[config.mk]
export PLATFORM = asap7
export DESIGN_NAME = game_controller
export DESIGN_NICKNAME = d
export VERILOG_FILES = /design/src/rtl/game_controller.sv
export SDC_FILE = /design/constraint.sdc
export NUM_CORES = 1
export LEC_CHECK = 0
export ABC_AREA = 1
export BUFFER_PORTS_ARGS = -buffer_cell BUFx4_ASAP7_75t_R
export CAP_MARGIN = 20
export CORE_UTILIZATION = 55
export CORNER = BC
export DETAILED_ROUTE_END_ITERATION = 16
export GPL_ROUTABILITY_DRIVEN = 0
export PLACE_DENSITY = 0.76
export SLEW_MARGIN = 20
export SYNTH_ARGS = -nofsm -noshare
export SYNTH_HDL_FRONTEND = slang
export SYNTH_SLANG_ARGS = --single-unit
[constraint.sdc]
# times in ps, capacitances in fF
create_clock -name clk -period 287 [get_ports clk]
set_clock_uncertainty 15 [all_clocks]
set_input_delay 28.7 -clock clk [delete_from_list [all_inputs] [get_ports clk]]
set_output_delay 28.7 -clock clk [all_outputs]
set_load 0.5 [all_outputs]
[src/rtl/game_controller.sv]
// Breakout-style game sequencer: tracks game phase, lives and score from
// paddle/ball events and paces SERVE/LOST waits on synchronized vsync frames.
module game_controller #(
    parameter int LIVES_INIT   = 3,
    parameter int SERVE_FRAMES = 60
) (
    input  logic        clk,
    input  logic        rst,
    input  logic        vsync,
    input  logic        start_n,
    input  logic        pause_sw,
    input  logic        brick_hit,
    input  logic        ball_lost,
    input  logic        all_cleared,
    output logic [2:0]  state,
    output logic        paddle_enable,
    output logic        ball_enable,
    output logic        ball_launch,
    output logic        frame_tick,
    output logic [1:0]  lives,
    output logic [11:0] score
);

    typedef enum logic [2:0] {
        S_IDLE  = 3'd0,
        S_SERVE = 3'd1,
        S_PLAY  = 3'd2,
        S_LOST  = 3'd3,
        S_PAUSE = 3'd4,
        S_OVER  = 3'd5,
        S_WIN   = 3'd6
    } state_t;

    localparam logic [7:0]  SERVE_LAST  = 8'(SERVE_FRAMES - 1);
    localparam logic [1:0]  LIVES_START = 2'(LIVES_INIT);
    localparam logic [11:0] SCORE_MAX   = 12'd4095;

    state_t      state_r, state_next_s;
    logic [1:0]  lives_r, lives_next_s;
    logic [11:0] score_r, score_next_s;
    logic [7:0]  frame_cnt_r;
    logic        paddle_en_r, ball_en_r, launch_r, frame_tick_r;
    logic        paddle_next_s, ball_next_s, launch_next_s;
    logic [1:0]  rst_sync_r;
    logic        vs_meta_r, vs_sync_r, vs_prev_r;
    logic        st_meta_r, st_sync_r, st_prev_r;
    logic        run_s, start_evt_s, frames_done_s;

    // Input synchronizers, edge detectors and reset-release synchronizer.
    always_ff @(posedge clk or negedge rst) begin
        if (!rst) begin
            rst_sync_r   <= 2'b00;
            vs_meta_r    <= 1'b1;
            vs_sync_r    <= 1'b1;
            vs_prev_r    <= 1'b1;
            st_meta_r    <= 1'b1;
            st_sync_r    <= 1'b1;
            st_prev_r    <= 1'b1;
            frame_tick_r <= 1'b0;
        end else begin
            rst_sync_r   <= {rst_sync_r[0], 1'b1};
            vs_meta_r    <= vsync;
            vs_sync_r    <= vs_meta_r;
            vs_prev_r    <= vs_sync_r;
            st_meta_r    <= start_n;
            st_sync_r    <= st_meta_r;
            st_prev_r    <= st_sync_r;
            frame_tick_r <= vs_prev_r & ~vs_sync_r;
        end
    end

    // Game logic only advances once reset release has passed through both flops.
    assign run_s         = rst_sync_r[1];
    assign start_evt_s   = st_prev_r & ~st_sync_r;
    assign frames_done_s = frame_tick_r && (frame_cnt_r == SERVE_LAST);

    // Next-state, lives/score update and next values of the registered outputs.
    always_comb begin
        state_next_s  = state_r;
        lives_next_s  = lives_r;
        score_next_s  = score_r;
        launch_next_s = 1'b0;
        case (state_r)
            S_IDLE, S_OVER, S_WIN: begin
                if (start_evt_s) begin
                    state_next_s = S_SERVE;
                    lives_next_s = LIVES_START;
                    score_next_s = 12'd0;
                end else begin
                    state_next_s = state_r;
                end
            end
            S_SERVE: begin
                if (frames_done_s) begin
                    state_next_s  = S_PLAY;
                    launch_next_s = 1'b1;
                end else begin
                    state_next_s = S_SERVE;
                end
            end
            S_PLAY: begin
                // A hit is scored even when this cycle also ends the rally.
                if (brick_hit && (score_r != SCORE_MAX)) begin
                    score_next_s = score_r + 12'd1;
                end else begin
                    score_next_s = score_r;
                end
                if (all_cleared) begin
                    state_next_s = S_WIN;
                end else if (ball_lost) begin
                    if (lives_r == 2'd1) begin
                        state_next_s = S_OVER;
                        lives_next_s = 2'd0;
                    end else begin
                        state_next_s = S_LOST;
                        lives_next_s = lives_r - 2'd1;
                    end
                end else if (pause_sw) begin
                    state_next_s = S_PAUSE;
                end else begin
                    state_next_s = S_PLAY;
                end
            end
            S_LOST: begin
                if (frames_done_s) begin
                    state_next_s = S_SERVE;
                end else begin
                    state_next_s = S_LOST;
                end
            end
            S_PAUSE: begin
                if (!pause_sw) begin
                    state_next_s = S_PLAY;
                end else begin
                    state_next_s = S_PAUSE;
                end
            end
            default: state_next_s = S_IDLE;
        endcase
        paddle_next_s = (state_next_s == S_SERVE) || (state_next_s == S_PLAY);
        ball_next_s   = (state_next_s == S_PLAY);
    end

    // State and output registers; frame counter restarts on every state entry.
    always_ff @(posedge clk or negedge rst) begin
        if (!rst) begin
            state_r     <= S_IDLE;
            lives_r     <= 2'd0;
            score_r     <= 12'd0;
            frame_cnt_r <= 8'd0;
            paddle_en_r <= 1'b0;
            ball_en_r   <= 1'b0;
            launch_r    <= 1'b0;
        end else if (run_s) begin
            state_r     <= state_next_s;
            lives_r     <= lives_next_s;
            score_r     <= score_next_s;
            paddle_en_r <= paddle_next_s;
            ball_en_r   <= ball_next_s;
            launch_r    <= launch_next_s;
            if (state_next_s != state_r) begin
                frame_cnt_r <= 8'd0;
            end else if (frame_tick_r) begin
                frame_cnt_r <= frame_cnt_r + 8'd1;
            end else begin
                frame_cnt_r <= frame_cnt_r;
            end
        end
    end

    assign state         = state_r;
    assign lives         = lives_r;
    assign score         = score_r;
    assign paddle_enable = paddle_en_r;
    assign ball_enable   = ball_en_r;
    assign ball_launch   = launch_r;
    assign frame_tick    = frame_tick_r;

endmodule

; Word-level counts from Yosys, hierarchy flattened
; Index checks and enable logic that the tools add are counted.
; W data, S select, Z words.
[totals]
register_bits = 37
inputBits = 8
output_inout_bits = 21
word_cells = 68
[classes]
add_sub_neg = 3
eq_ne = 16
n_mux = 20
n_bitwise = 4
reduce_logical = 10
[ops]
columns = operator, count
row1 = $mux W12, 2
row2 = $pmux W12 S2, 1
row3 = $mux W8, 2
row4 = $mux W3, 5
row5 = $pmux W3 S5, 1
row6 = $add A12 B1 Y12 const B, 1
row7 = $mux W2, 6
row8 = $ne A12 B12 Y1 const B, 1
row9 = $eq A3 B2 Y1 const B, 3
row10 = $eq A3 B3 Y1 const B, 3
row11 = $add A8 B1 Y8 const B, 1
row12 = $eq A8 B6 Y1 const B, 1
row13 = $ne A2 B2 Y1 const B, 4
row14 = $eq A3 B1 Y1 const B, 2
row15 = $reduce_and A5 Y1, 1
row16 = $pmux W2 S2, 1
row17 = $reduce_and A4 Y1, 1
row18 = $reduce_bool A2 Y1, 2
row19 = $logic_not A3 Y1, 1
row20 = $ne A3 B3 Y1, 1
row21 = $reduce_or A3 Y1, 1
row22 = $and A1 B1 Y1, 2
row23 = $eq A2 B1 Y1 const B, 1
row24 = $logic_and A1 B1 Y1, 2
row25 = other kinds (5), 7

; Logic depth before layout (Yosys ltp)
; Gate-level depths: netlist (run 1).
[logic_depth]
word_depth = 8
ltp_mapped = 13
depth_no_buf = 12

; Worst setup path after synthesis (run 1)
; OpenSTA, ideal clock, no wires.
[synth_path]
path_type = register to register
start = register score_r[0], in the netlist score[0]
end = register score_r[7], in the netlist score[7]
setup_ps = 15.5
arrival_ps = 232.6
t_required_ps = 256.5
slack_ps = 23.9
stages_incl_launch_ff = 12
path_buffers = 1
period_less_slack_ps = 263.1
cell_sequence = DFFASRHQNx1 NOR2x1 NAND2x2 NOR2x2 NAND2x2 NOR3x2 NAND3x1 OAI21x1 AOI21x1 BUFx12f NAND2x1 OAI21x1
[synth_between]
elab_chain_cells = 4
word_cells_on_any_way = 7
cone_classes = add/sub: 1 / eq/ne: 2 / mux: 2 / reduce/logical: 2
[synth_lines]
columns = element, line
row1 = from (decl), 40  ; logic [11:0] score_r, score_next_s;
row2 = from (signal assigned), 157  ; score_r <= score_next_s;
row3 = "parallel branches: the longest is 4 deep, another holds $add A12 B1 Y12", n/a
; Parallel ways; which one is timed is not known. The select of a mux whose other input is x is not followed.
; A chain may end at the register's enable or synchronous reset.

; Worst setup path after layout (run 1)
[layout_path]
start = register frame_cnt_r[0]
end = register frame_cnt_r[2]
[layout_between]
elab_chain_cells = 7
word_cells_on_any_way = 11
cone_classes = add/sub: 1 / eq/ne: 2 / mux: 5 / reduce/logical: 3
[layout_lines]
columns = element, line
row1 = from (decl), 41  ; logic [7:0] frame_cnt_r;
row2 = from (signal assigned), 164  ; frame_cnt_r <= frame_cnt_r + 8'd1;
row3 = from (signal assigned), 166  ; frame_cnt_r <= frame_cnt_r;
row4 = $eq A8 B6 Y1, 75  ; assign frames_done_s = frame_tick_r && (frame_cnt_r == SERVE_LAST);
row5 = $logic_and A1 B1 Y1, 75
row6 = $mux W2 (on tied branches), "94, 125"
row7 = $pmux W3 S5, 83  ; case (state_r)
row8 = $ne A3 B3 Y1, 161  ; if (state_next_s != state_r) begin
row9 = $reduce_bool A2 Y1 (no source line), n/a
row10 = $reduce_and A2 Y1 (no source line), n/a
; Parallel ways exist; a longest one is shown, timed or not. The select of a mux whose other input is x is not followed.

==> flow_summary.toml, run 1 <==
[hold_path]
hp-class = "input port to asynchronous set/reset pin"

[detailed_routing]
routed_m3_length_um = 285
detailedRoute.firstIterationViolations = 37
avgRoutedWirePerCell_um = 1.374
route.detailed.drc = 0
detail_route.first_pass.iterations = 2
ant_nets = 0
drt-vias-per-instance = 5.913
m2_wire_length_um = 236
routed_wl_um = 584
vias = 2513
wl_m4_um = 47

[flow_run]
max-cap-violations = 0

[worst_setup_path]
path_cells = "NOR2x2 > NAND2x2 > NOR2x2 > NAND2x1 > NOR2x1 > NOR2x1 > AOI21x1 > NOR2x2 > NOR2x2 > AOI21x1 > BUFx6f > NAND2x1 > NAND2x1"
critical_path.n_buffers_inverters = 1
cell_with_the_biggest_individual_delay_on_the_critical_path = "DFFASRHQNx1"
path_class = "flop to flop"
worst-r2r-cell-count = 13
critPathMaxFanout = 9
cp-start-kind = "flop"
critical_path_required_time_ps = 298
worst_r2r_endpoint = "frame_cnt_r[2]$_DFFE_PN0P_"
cp_top_family = "simple AND/OR/NAND/NOR gates"
setup.reg_to_reg.worst_slack_ps = 15
critical_path_depth = 13
critPathArrivalTime_ps = 283
endpoint_kind = "flop"
path_common_cell = "NOR2x2"
r2r_path_start = "frame_cnt_r[0]$_DFFE_PN0P_"
startpoint = "frame_cnt_r[0]$_DFFE_PN0P_"
critical-path-max-stage-delay_ps = 57
critPathCapture = "frame_cnt_r[2]$_DFFE_PN0P_"

[layout]
finish.net_count = 372
antenna_cells_inserted = 0
register_area_um2 = 14.03
multi_input_area_um2 = 19.71
drive_above_1_share_pct = 28.22
fillers = 356
syn2layout_area_growth_pct = 20.34
final_design_area_no_fill_um2 = 44.67

[power_and_ir_drop]
power.ir.vdd_worst_mv = 5.435
switching_power_share_of_the_total_pct = 47.37
pnr_total_power_uw = 773.3
p_leak_uw = 0.02289
pwr-share-comb_pct = 56.4
switchingPower_uw = 366.4
seq_power_share_pct = 28.9
pwr-share-clk_pct = 14.7
internal-power_uw = 406.9
power-per-cell-area_nw_per_um2 = 17310

[timing]
tns_ps = 0
max_slew.worst_pin.slew_ps = 101.6
minimum_clock_period_after_layout_ps = 272.2
fin_crit_sh_pct = 94.85
grt_setup_unrepaired = "false"
hold_viol = 0
max-slew-margin-rel_pct = 68.24
fmax_mhz = 3674
finalHoldWorstSlack_ps = 6.763
maxSlewViolCount = 0
setup_viol = 0

[cts]
path_clk_slew_ps = 28
cts_tree = "done"
cts_num_sinks = 37
clk_latency_ps = 39
cts_htree_levels = 2
cts_buffers = 5
clockBufferDepth = 2
post_cts_resized = 0
clock-root-buffer = "BUFx2"

[place]
detailed_place.area_um2 = 43.10
hpwl_um = 439.2
portBuffers = 28

[synthesis]
synthArstFlopShare_pct = 100.0
synth_area_leaders = "DFFASRHQNx1 (38%), NAND2x1 (9.9%), OAI21x1 (8.2%), NOR2x1 (6.4%), INVx1 (5.1%)"
synth-xor-area-share_pct = 2.592
yosysWarningCount = 1
synthAdderAreaFrac_pct = 0
syn_avg_cell_area_um2 = 0.1321
dominant_combinational_cell_family_by_area_after_synthesis = "simple AND/OR/NAND/NOR gates"
netlist-cell-type-count = 30
synth_cells = 281
synth-seq-area-share_pct = 37.78
netlist.top_cell.by_area = "DFFASRHQNx1"
synth_compound_area_share_pct = 15.83
synth_seq_cells = 37
basic_gate_share_of_the_synthesized_area_counting_and_or_nand_and_nor_cells_pct = 34.68
post_synth_instance_area_um2 = 37.12
synth.cells.most_frequent = "INVx1 (43), NAND2x1 (42), DFFASRHQNx1 (37)"
synth_flop_cell = "DFFASRHQNx1"
synth_top_area_share_pct = 37.78
synth_most_common_cell = "INVx1"

[floorplan]
dieArea_um2 = 104.3
fp.dieH_um = 10.22
die_w_um = 10.22
row_count = 30
placeableCoreArea_um2 = 66.05
num_io_pins = 29
floorplan.initialDensity_pct = 56.20

[global_route]
wire_length_of_the_first_global_routing_pass_um = 1006
groute.usage.overall_pct = 7.454
number_of_global_route_vias_before_repair = 2366
grt_max_degree = 32
final_global_route_overflow_total = 0

[status]
outcome = "completed"
power groups by stage:
stage	Sequential, uW	Clock (uW)	Combinational (uW)
after floorplan	214	0	370
after global placement	228	0	425
after detailed placement	229	0	427
after CTS	224	116	432
after global routing	226	120	455
final	224	114	436
cell type report:
| cell class | instances | share of cell area [%] |
|---|---|---|
| clock buffers | 6 | 1.208 |
| clock inverters | 2 | 0.3590 |
| inverters | 49 | 5.222 |
| multi-input cells | 186 | 44.13 |
| flip-flops and latches | 37 | 31.40 |
| well taps | 60 | 3.916 |
| tie cells | 38 | 3.721 |
| repair buffers | 47 | 10.05 |
tightest hold or removal path: stages:
cell and delay (ps):
BUFx2 10, BUFx2 11, BUFx2 11, BUFx4 21
worst min-delay path by stage:
stage | start | cells past startpoint | endpoint | slack [ps]
2_1_floorplan | rst | 0 | st_meta_r$_DFF_PN1_ | -12
5_1_grt | rst | 4 | st_meta_r$_DFF_PN1_ | 7
3_3_place_gp | rst_sync_r[0]$_DFF_PN0_ | 1 | rst_sync_r[1]$_DFF_PN0_ | 16
3_5_place_dp | rst_sync_r[0]$_DFF_PN0_ | 1 | rst_sync_r[1]$_DFF_PN0_ | 16
4_1_cts | rst | 4 | st_prev_r$_DFF_PN1_ | 6
6_report | rst | 4 | vs_meta_r$_DFF_PN1_ | 7
timing repair:
action,4_1_cts,5_1_grt
setup endpoints to repair,0,4
setup buffers,0,1
endpoints found under the hold margin,39,0
hold buffers,10,0
through the flow:
step / util (%) / worst slack (ps) / instances
6_report: 67.64 / 14.78 / 425
2_1_floorplan: - / 23.88 / 318
3_5_place_dp: 65.25 / 13.57 / 406
4_1_cts: 67.42 / 8.736 / 424
5_1_grt: 67.64 / 3.958 / 425
3_3_place_gp: 65.25 / 16.75 / 406
routing by layer:
metal | vias to the layer above | share of wire [%] | GRT usage [%]
M6 | 0 | 0 | 0
M4 | 18 | 8.0 | 2.163
M7 | - | 0 | 0
M2 | 1396 | 40 | 17.63
M5 | 0 | 2.4 | 1.668
M1 | 998 | - | -
M3 | 101 | 49 | 14.91
cells by family (layout without fill, tap and decap cells):
family / Yosys count / count (layout)
simple gates: 126 / 126
buf+inv: 57 / 104
compound gates: 54 / 54
flops: 37 / 37
xor+xnor: 6 / 6
other cells: 1 / 38
cell usage in the layout (no fill, tap or decap):
| cell type | count |
|---|---|
| INVx4 | 1 |
| OA21x2 | 3 |
| BUFx6f | 2 |
| OR2x2 | 2 |
| NAND3x1 | 3 |
| INVx5 | 2 |
| XOR2x2 | 6 |
| OAI21x1 | 26 |
| AND2x2 | 13 |
| NOR2x2 | 7 |
| OR3x1 | 2 |
| NOR3x2 | 1 |
| BUFx8 | 1 |
| NOR3x1 | 5 |
| BUFx2 | 15 |
| INVx3 | 2 |
| AND3x4 | 1 |
| AO21x1 | 13 |
| OR4x1 | 2 |
| OA211x2 | 1 |
| NAND2x1 | 42 |
| AND3x1 | 10 |
| INVx1 | 43 |
| NAND2x2 | 8 |
| TIEHIx1 | 38 |
| BUFx4 | 28 |
| NOR2x1 | 27 |
| BUFx3 | 7 |
| AOI21x1 | 11 |
| DFFASRHQNx1 | 37 |
| AND4x1 | 3 |
| INVx2 | 3 |
registers in the layout (all words and copies together) (netlist names), 2 cells and up:
signal / cells
rst_sync_r: 2
lives: 2
score: 12
frame_cnt_r: 8
state: 3
Note: power is estimated with default switching activity, not from simulation.
==> run 2: changes to the inputs <==
BUFFER_PORTS_ARGS = -buffer_cell BUFx3_ASAP7_75t_R   (was -buffer_cell BUFx4_ASAP7_75t_R)
==> run 2 against run 1 <==
  * Worst hold slack worse by 4.9 ps
  * Non-clock buffer count fell by 1
  * Via count is 1.6% lower
  * Sequential cell count unchanged
  * Die area unchanged
  * Fmax shrank 1.1%
  * Final cell count decreased by 0.24%
  * Combinational power increased by 1%
  * Largest cell class unchanged
==> flow_summary.toml, run 2 (synthesis gave the netlist of run 1 again) <==
[status]
outcome = "completed"

[timing]
hold_viol = 0
maxSlewViolCount = 0
fmax_mhz = 3632
setup_viol = 0
minimum_clock_period_after_layout_ps = 275.3
max_slew.worst_pin.slew_ps = 104.2
fin_crit_sh_pct = 95.92
tns_ps = 0
finalHoldWorstSlack_ps = 1.868
max-slew-margin-rel_pct = 67.45
grt_setup_unrepaired = "false"

[flow_run]
max-cap-violations = 0

[layout]
finish.net_count = 371
mostFrequentLayoutCell = "INVx1"
multi_input_area_um2 = 19.71
syn2layout_area_growth_pct = 18.97
fillers = 372
fin_cells = 424
largest_reg_flops = 12
antenna_cells_inserted = 0
final_design_area_no_fill_um2 = 44.16
drive_above_1_share_pct = 28.02
final_cell_mix = "INVx1 (43), NAND2x1 (42), TIEHIx1 (38)"
register_area_um2 = 14.03

[place]
portBuffers = 28
hpwl_um = 440.6
placed_cell_count = 404
detailed_place.area_um2 = 42.52

[cts]
cts_tree = "done"
clock-root-buffer = "BUFx2"
clockBufferDepth = 2
cts_num_sinks = 37
cts_htree_levels = 2
clk_latency_ps = 40
cts_buffers = 5
path_clk_slew_ps = 29

[global_route]
wire_length_of_the_first_global_routing_pass_um = 1002
groute.usage.overall_pct = 7.500
grt_max_degree = 32
final_global_route_overflow_total = 0
number_of_global_route_vias_before_repair = 2327

[floorplan]
placeableCoreArea_um2 = 66.05
dieArea_um2 = 104.3
die_w_um = 10.22
floorplan.initialDensity_pct = 56.20
num_io_pins = 29
row_count = 30
fp.dieH_um = 10.22

[detailed_routing]
vias = 2474
route.detailed.drc = 0
routed_wl_um = 586
avgRoutedWirePerCell_um = 1.382
ant_nets = 0
drt-vias-per-instance = 5.835
detailedRoute.firstIterationViolations = 57
detail_route.first_pass.iterations = 2

[power_and_ir_drop]
pnr_total_power_uw = 763.1
power-per-cell-area_nw_per_um2 = 17280
p_leak_uw = 0.02255
power.ir.vdd_worst_mv = 4.362

[worst_setup_path]
path_class = "flop to flop"
endpoint_kind = "flop"
r2r_path_start = "score[1]$_DFFE_PN0P_"
critPathMaxFanout = 24
critPathArrivalTime_ps = 288
critical-path-max-stage-delay_ps = 57
critical_path_required_time_ps = 299
cp-start-kind = "flop"
startpoint = "score[1]$_DFFE_PN0P_"
cell_with_the_biggest_individual_delay_on_the_critical_path = "DFFASRHQNx1"
path_cells = "NOR2x1 > NAND2x2 > NOR2x2 > NAND2x2 > NOR3x2 > NAND3x1 > OAI21x1 > AOI21x1 > BUFx6f > NOR2x1 > AOI21x1"

[hold_path]
hp-class = "input port to asynchronous set/reset pin"
run 2: final timing paths:
path                                         endpoint  slack [ps]  cells past startpoint
min in group clk                  vs_meta_r$_DFF_PN1_           4                      4
max in group asynchronous  frame_cnt_r[3]$_DFFE_PN0P_         187                      5
setup reg to reg                score[10]$_DFFE_PN0P_          12                     11
setup / recovery                score[10]$_DFFE_PN0P_          12                     11
hold reg to reg               rst_sync_r[1]$_DFF_PN0_          15                      1
hold / removal                    st_meta_r$_DFF_PN1_           2                      4
run 2: repair_timing:
action	4_1_cts	5_1_grt
hold endpoints to repair	39	0
hold buffers	10	0
setup buffers	0	2
resized for setup	0	0
setup endpoints to repair	0	8
run 2: final cells by class:
| class | count | share of cell area (%) |
|---|---|---|
| clock inverters | 3 | 0.5943 |
| tie cells | 38 | 3.764 |
| repair buffers | 46 | 9.178 |
| flip-flops and latches | 37 | 31.76 |
| clock buffers | 5 | 0.8254 |
| well taps | 60 | 3.962 |
| inverters | 49 | 5.282 |
| multi-input cells | 186 | 44.64 |
run 2: worst max-delay path: cells and delay by family, from the launching register on:
kind	cells	cell delay, ps
DFF	1	57
AOI/OAI and AO/OA	3	34
buffers and inverters	1	25
and+or+nand+nor	7	120
run 2: power breakdown:
part	leakage, uW	total (uW)	switching, uW	internal [uW]
combinational	0.0181	442	265	176
sequential	0.00400	217	33.6	184
clock	0.000413	104	73.1	31.1
run 2: through the flow:
| stage | utilization (%) | setup slack, ps |
|---|---|---|
| 2_1_floorplan | - | 23.88 |
| 3_3_place_gp | 64.37 | 20.46 |
| 3_5_place_dp | 64.37 | 15.59 |
| 4_1_cts | 66.42 | 11.34 |
| 5_1_grt | 66.87 | 0.1882 |
| 6_report | 66.87 | 11.70 |
run 2: per-layer routing:
layer  wire length, um  share of wire (%)  GRT usage, %  up-vias
M7                   0                  0             0        -
M4                  40                6.8         2.284       19
M2                 231                 39         16.74     1363
M1                   -                  -             -      996
M6                   0                  0             0        0
M3                 297                 51         15.74       96
M5                  16                2.7         1.710        0
==> run 3: changes to the inputs <==
RECOVER_POWER = 50   (was not set)
==> run 3 against run 2 <==
  * Clock-buffer cell count stayed put
  * Combinational power barely moved
  * Utilization decreased by 0.066 points
  * Worst setup slack did not move
  * Via count about the same
  * Critical endpoint unchanged
  * Sequential share of layout area barely moved
  * Die area is the same
  * Largest power group unchanged
==> flow_summary.toml, run 3 (synthesis gave the netlist of run 1 again) <==
[timing]
grt_setup_unrepaired = "false"
setup_ws_ps = 11.70
setup_viol = 0
tns_ps = 0
hold_viol = 0
fmax_mhz = 3632
max_slew.worst_pin.slew_ps = 104.2
maxSlewViolCount = 0
max-slew-margin-rel_pct = 67.43
minimum_clock_period_after_layout_ps = 275.3
fin_crit_sh_pct = 95.92
finalHoldWorstSlack_ps = 4.773

[power_and_ir_drop]
pnr_total_power_uw = 762.7
p_leak_uw = 0.02248
power.ir.vdd_worst_mv = 4.362
power-per-cell-area_nw_per_um2 = 17290

[detailed_routing]
routed_wl_um = 586
route.detailed.drc = 0
ant_nets = 0
drt-vias-per-instance = 5.840
detailedRoute.firstIterationViolations = 57
detail_route.first_pass.iterations = 2
avgRoutedWirePerCell_um = 1.382
vias = 2476

[worst_setup_path]
setup.reg_to_reg.worst_slack_ps = 12
critPathMaxFanout = 24
worst-r2r-cell-count = 11
worst_r2r_endpoint = "score[10]$_DFFE_PN0P_"
endpoint_kind = "flop"
critPathArrivalTime_ps = 288
path_class = "flop to flop"
cp-start-kind = "flop"
startpoint = "score[1]$_DFFE_PN0P_"
critPathCapture = "score[10]$_DFFE_PN0P_"
critical_path_required_time_ps = 299
r2r_path_start = "score[1]$_DFFE_PN0P_"

[layout]
final_cell_mix = "INVx1 (43), NAND2x1 (42), TIEHIx1 (38)"
syn2layout_area_growth_pct = 18.85
mostFrequentLayoutCell = "INVx1"
drive_above_1_share_pct = 28.02
fillers = 375
finish.net_count = 371
largest_reg_flops = 12
antenna_cells_inserted = 0

[cts]
clk_latency_ps = 40
path_clk_slew_ps = 29
cts_num_sinks = 37
clock-root-buffer = "BUFx2"
post_cts_resized = 0
cts_buffers = 5
cts_tree = "done"
clockBufferDepth = 2
cts_htree_levels = 2

[global_route]
final_global_route_overflow_total = 0
number_of_global_route_vias_before_repair = 2327
wire_length_of_the_first_global_routing_pass_um = 1002
groute.usage.overall_pct = 7.500
grt_max_degree = 32

[place]
hpwl_um = 440.6
place_worst_setup_slack_ps = 15.59
portBuffers = 28

[floorplan]
dieArea_um2 = 104.3
row_count = 30
fp.dieH_um = 10.22
placeableCoreArea_um2 = 66.05
die_w_um = 10.22
num_io_pins = 29
floorplan.initialDensity_pct = 56.20

[hold_path]
hp-class = "input port to flop"

[flow_run]
max-cap-violations = 0

[status]
outcome = "completed"
## run 3: changes by cell type in the layout (fill, tap and decap cells not counted)
cell and change:
BUFx2 +3, BUFx3 -3
## run 3: what timing repair did
| action | in CTS | in global routing |
|---|---|---|
| endpoints found under the setup margin | 0 | 8 |
| hold buffers | 10 | 0 |
| endpoints found under the hold margin | 39 | 0 |
| setup buffers | 0 | 2 |
## run 3: report_power, final
group,switching (uW),internal (uW),total (uW)
combinational,265,176,441
clock,73.1,31.1,104
sequential,33.6,184,217
## run 3: through the flow
step                      area (um^2)  utilization (%)  instances
after global placement          42.52            64.37        404
after detailed placement        42.52            64.37        404
final                           44.12            66.80        424
after CTS                       43.87            66.42        422
after global routing            44.12            66.80        424
after floorplan                 38.74                -        318
## run 3: worst min-delay path by stage
stage,from,cells after the start,endpoint,slack [ps]
after floorplan,rst,0,st_meta_r$_DFF_PN1_,-12
final,vsync,4,vs_meta_r$_DFF_PN1_,5
after global placement,start_n,1,st_meta_r$_DFF_PN1_,14
after CTS,rst,4,st_sync_r$_DFF_PN1_,0.9
after global routing,start_n,4,st_meta_r$_DFF_PN1_,3
after detailed placement,vsync,1,vs_meta_r$_DFF_PN1_,14
## run 3: worst max-delay path, cell delays in order (launching register included)
cell	delay, ps
DFFASRHQNx1	57
NOR2x1	20
NAND2x2	17
NOR2x2	12
NAND2x2	18
NOR3x2	15
NAND3x1	23
OAI21x1	11
AOI21x1	12
BUFx6f	25
NOR2x1	14
AOI21x1	11
## run 3: metal layers
metal	wire, um	track usage, %	share of wire, %	up-vias
M7	0	0	0	-
M6	0	0	0	0
M5	16	1.710	2.7	0
M4	40	2.284	6.8	19
M3	297	15.74	51	96
M2	232	16.74	40	1365
M1	-	-	-	996
## run 3: layout make-up
cell class	instances	area, um^2	area share (%)
multi-input cells	186	19.71	44.68
clock buffers	5	0.3645	0.8262
inverters	49	2.333	5.288
well taps	60	1.750	3.966
clock inverters	3	0.2624	0.5948
tie cells	38	1.662	3.767
flip-flops and latches	37	14.03	31.79
repair buffers	46	4.010	9.088
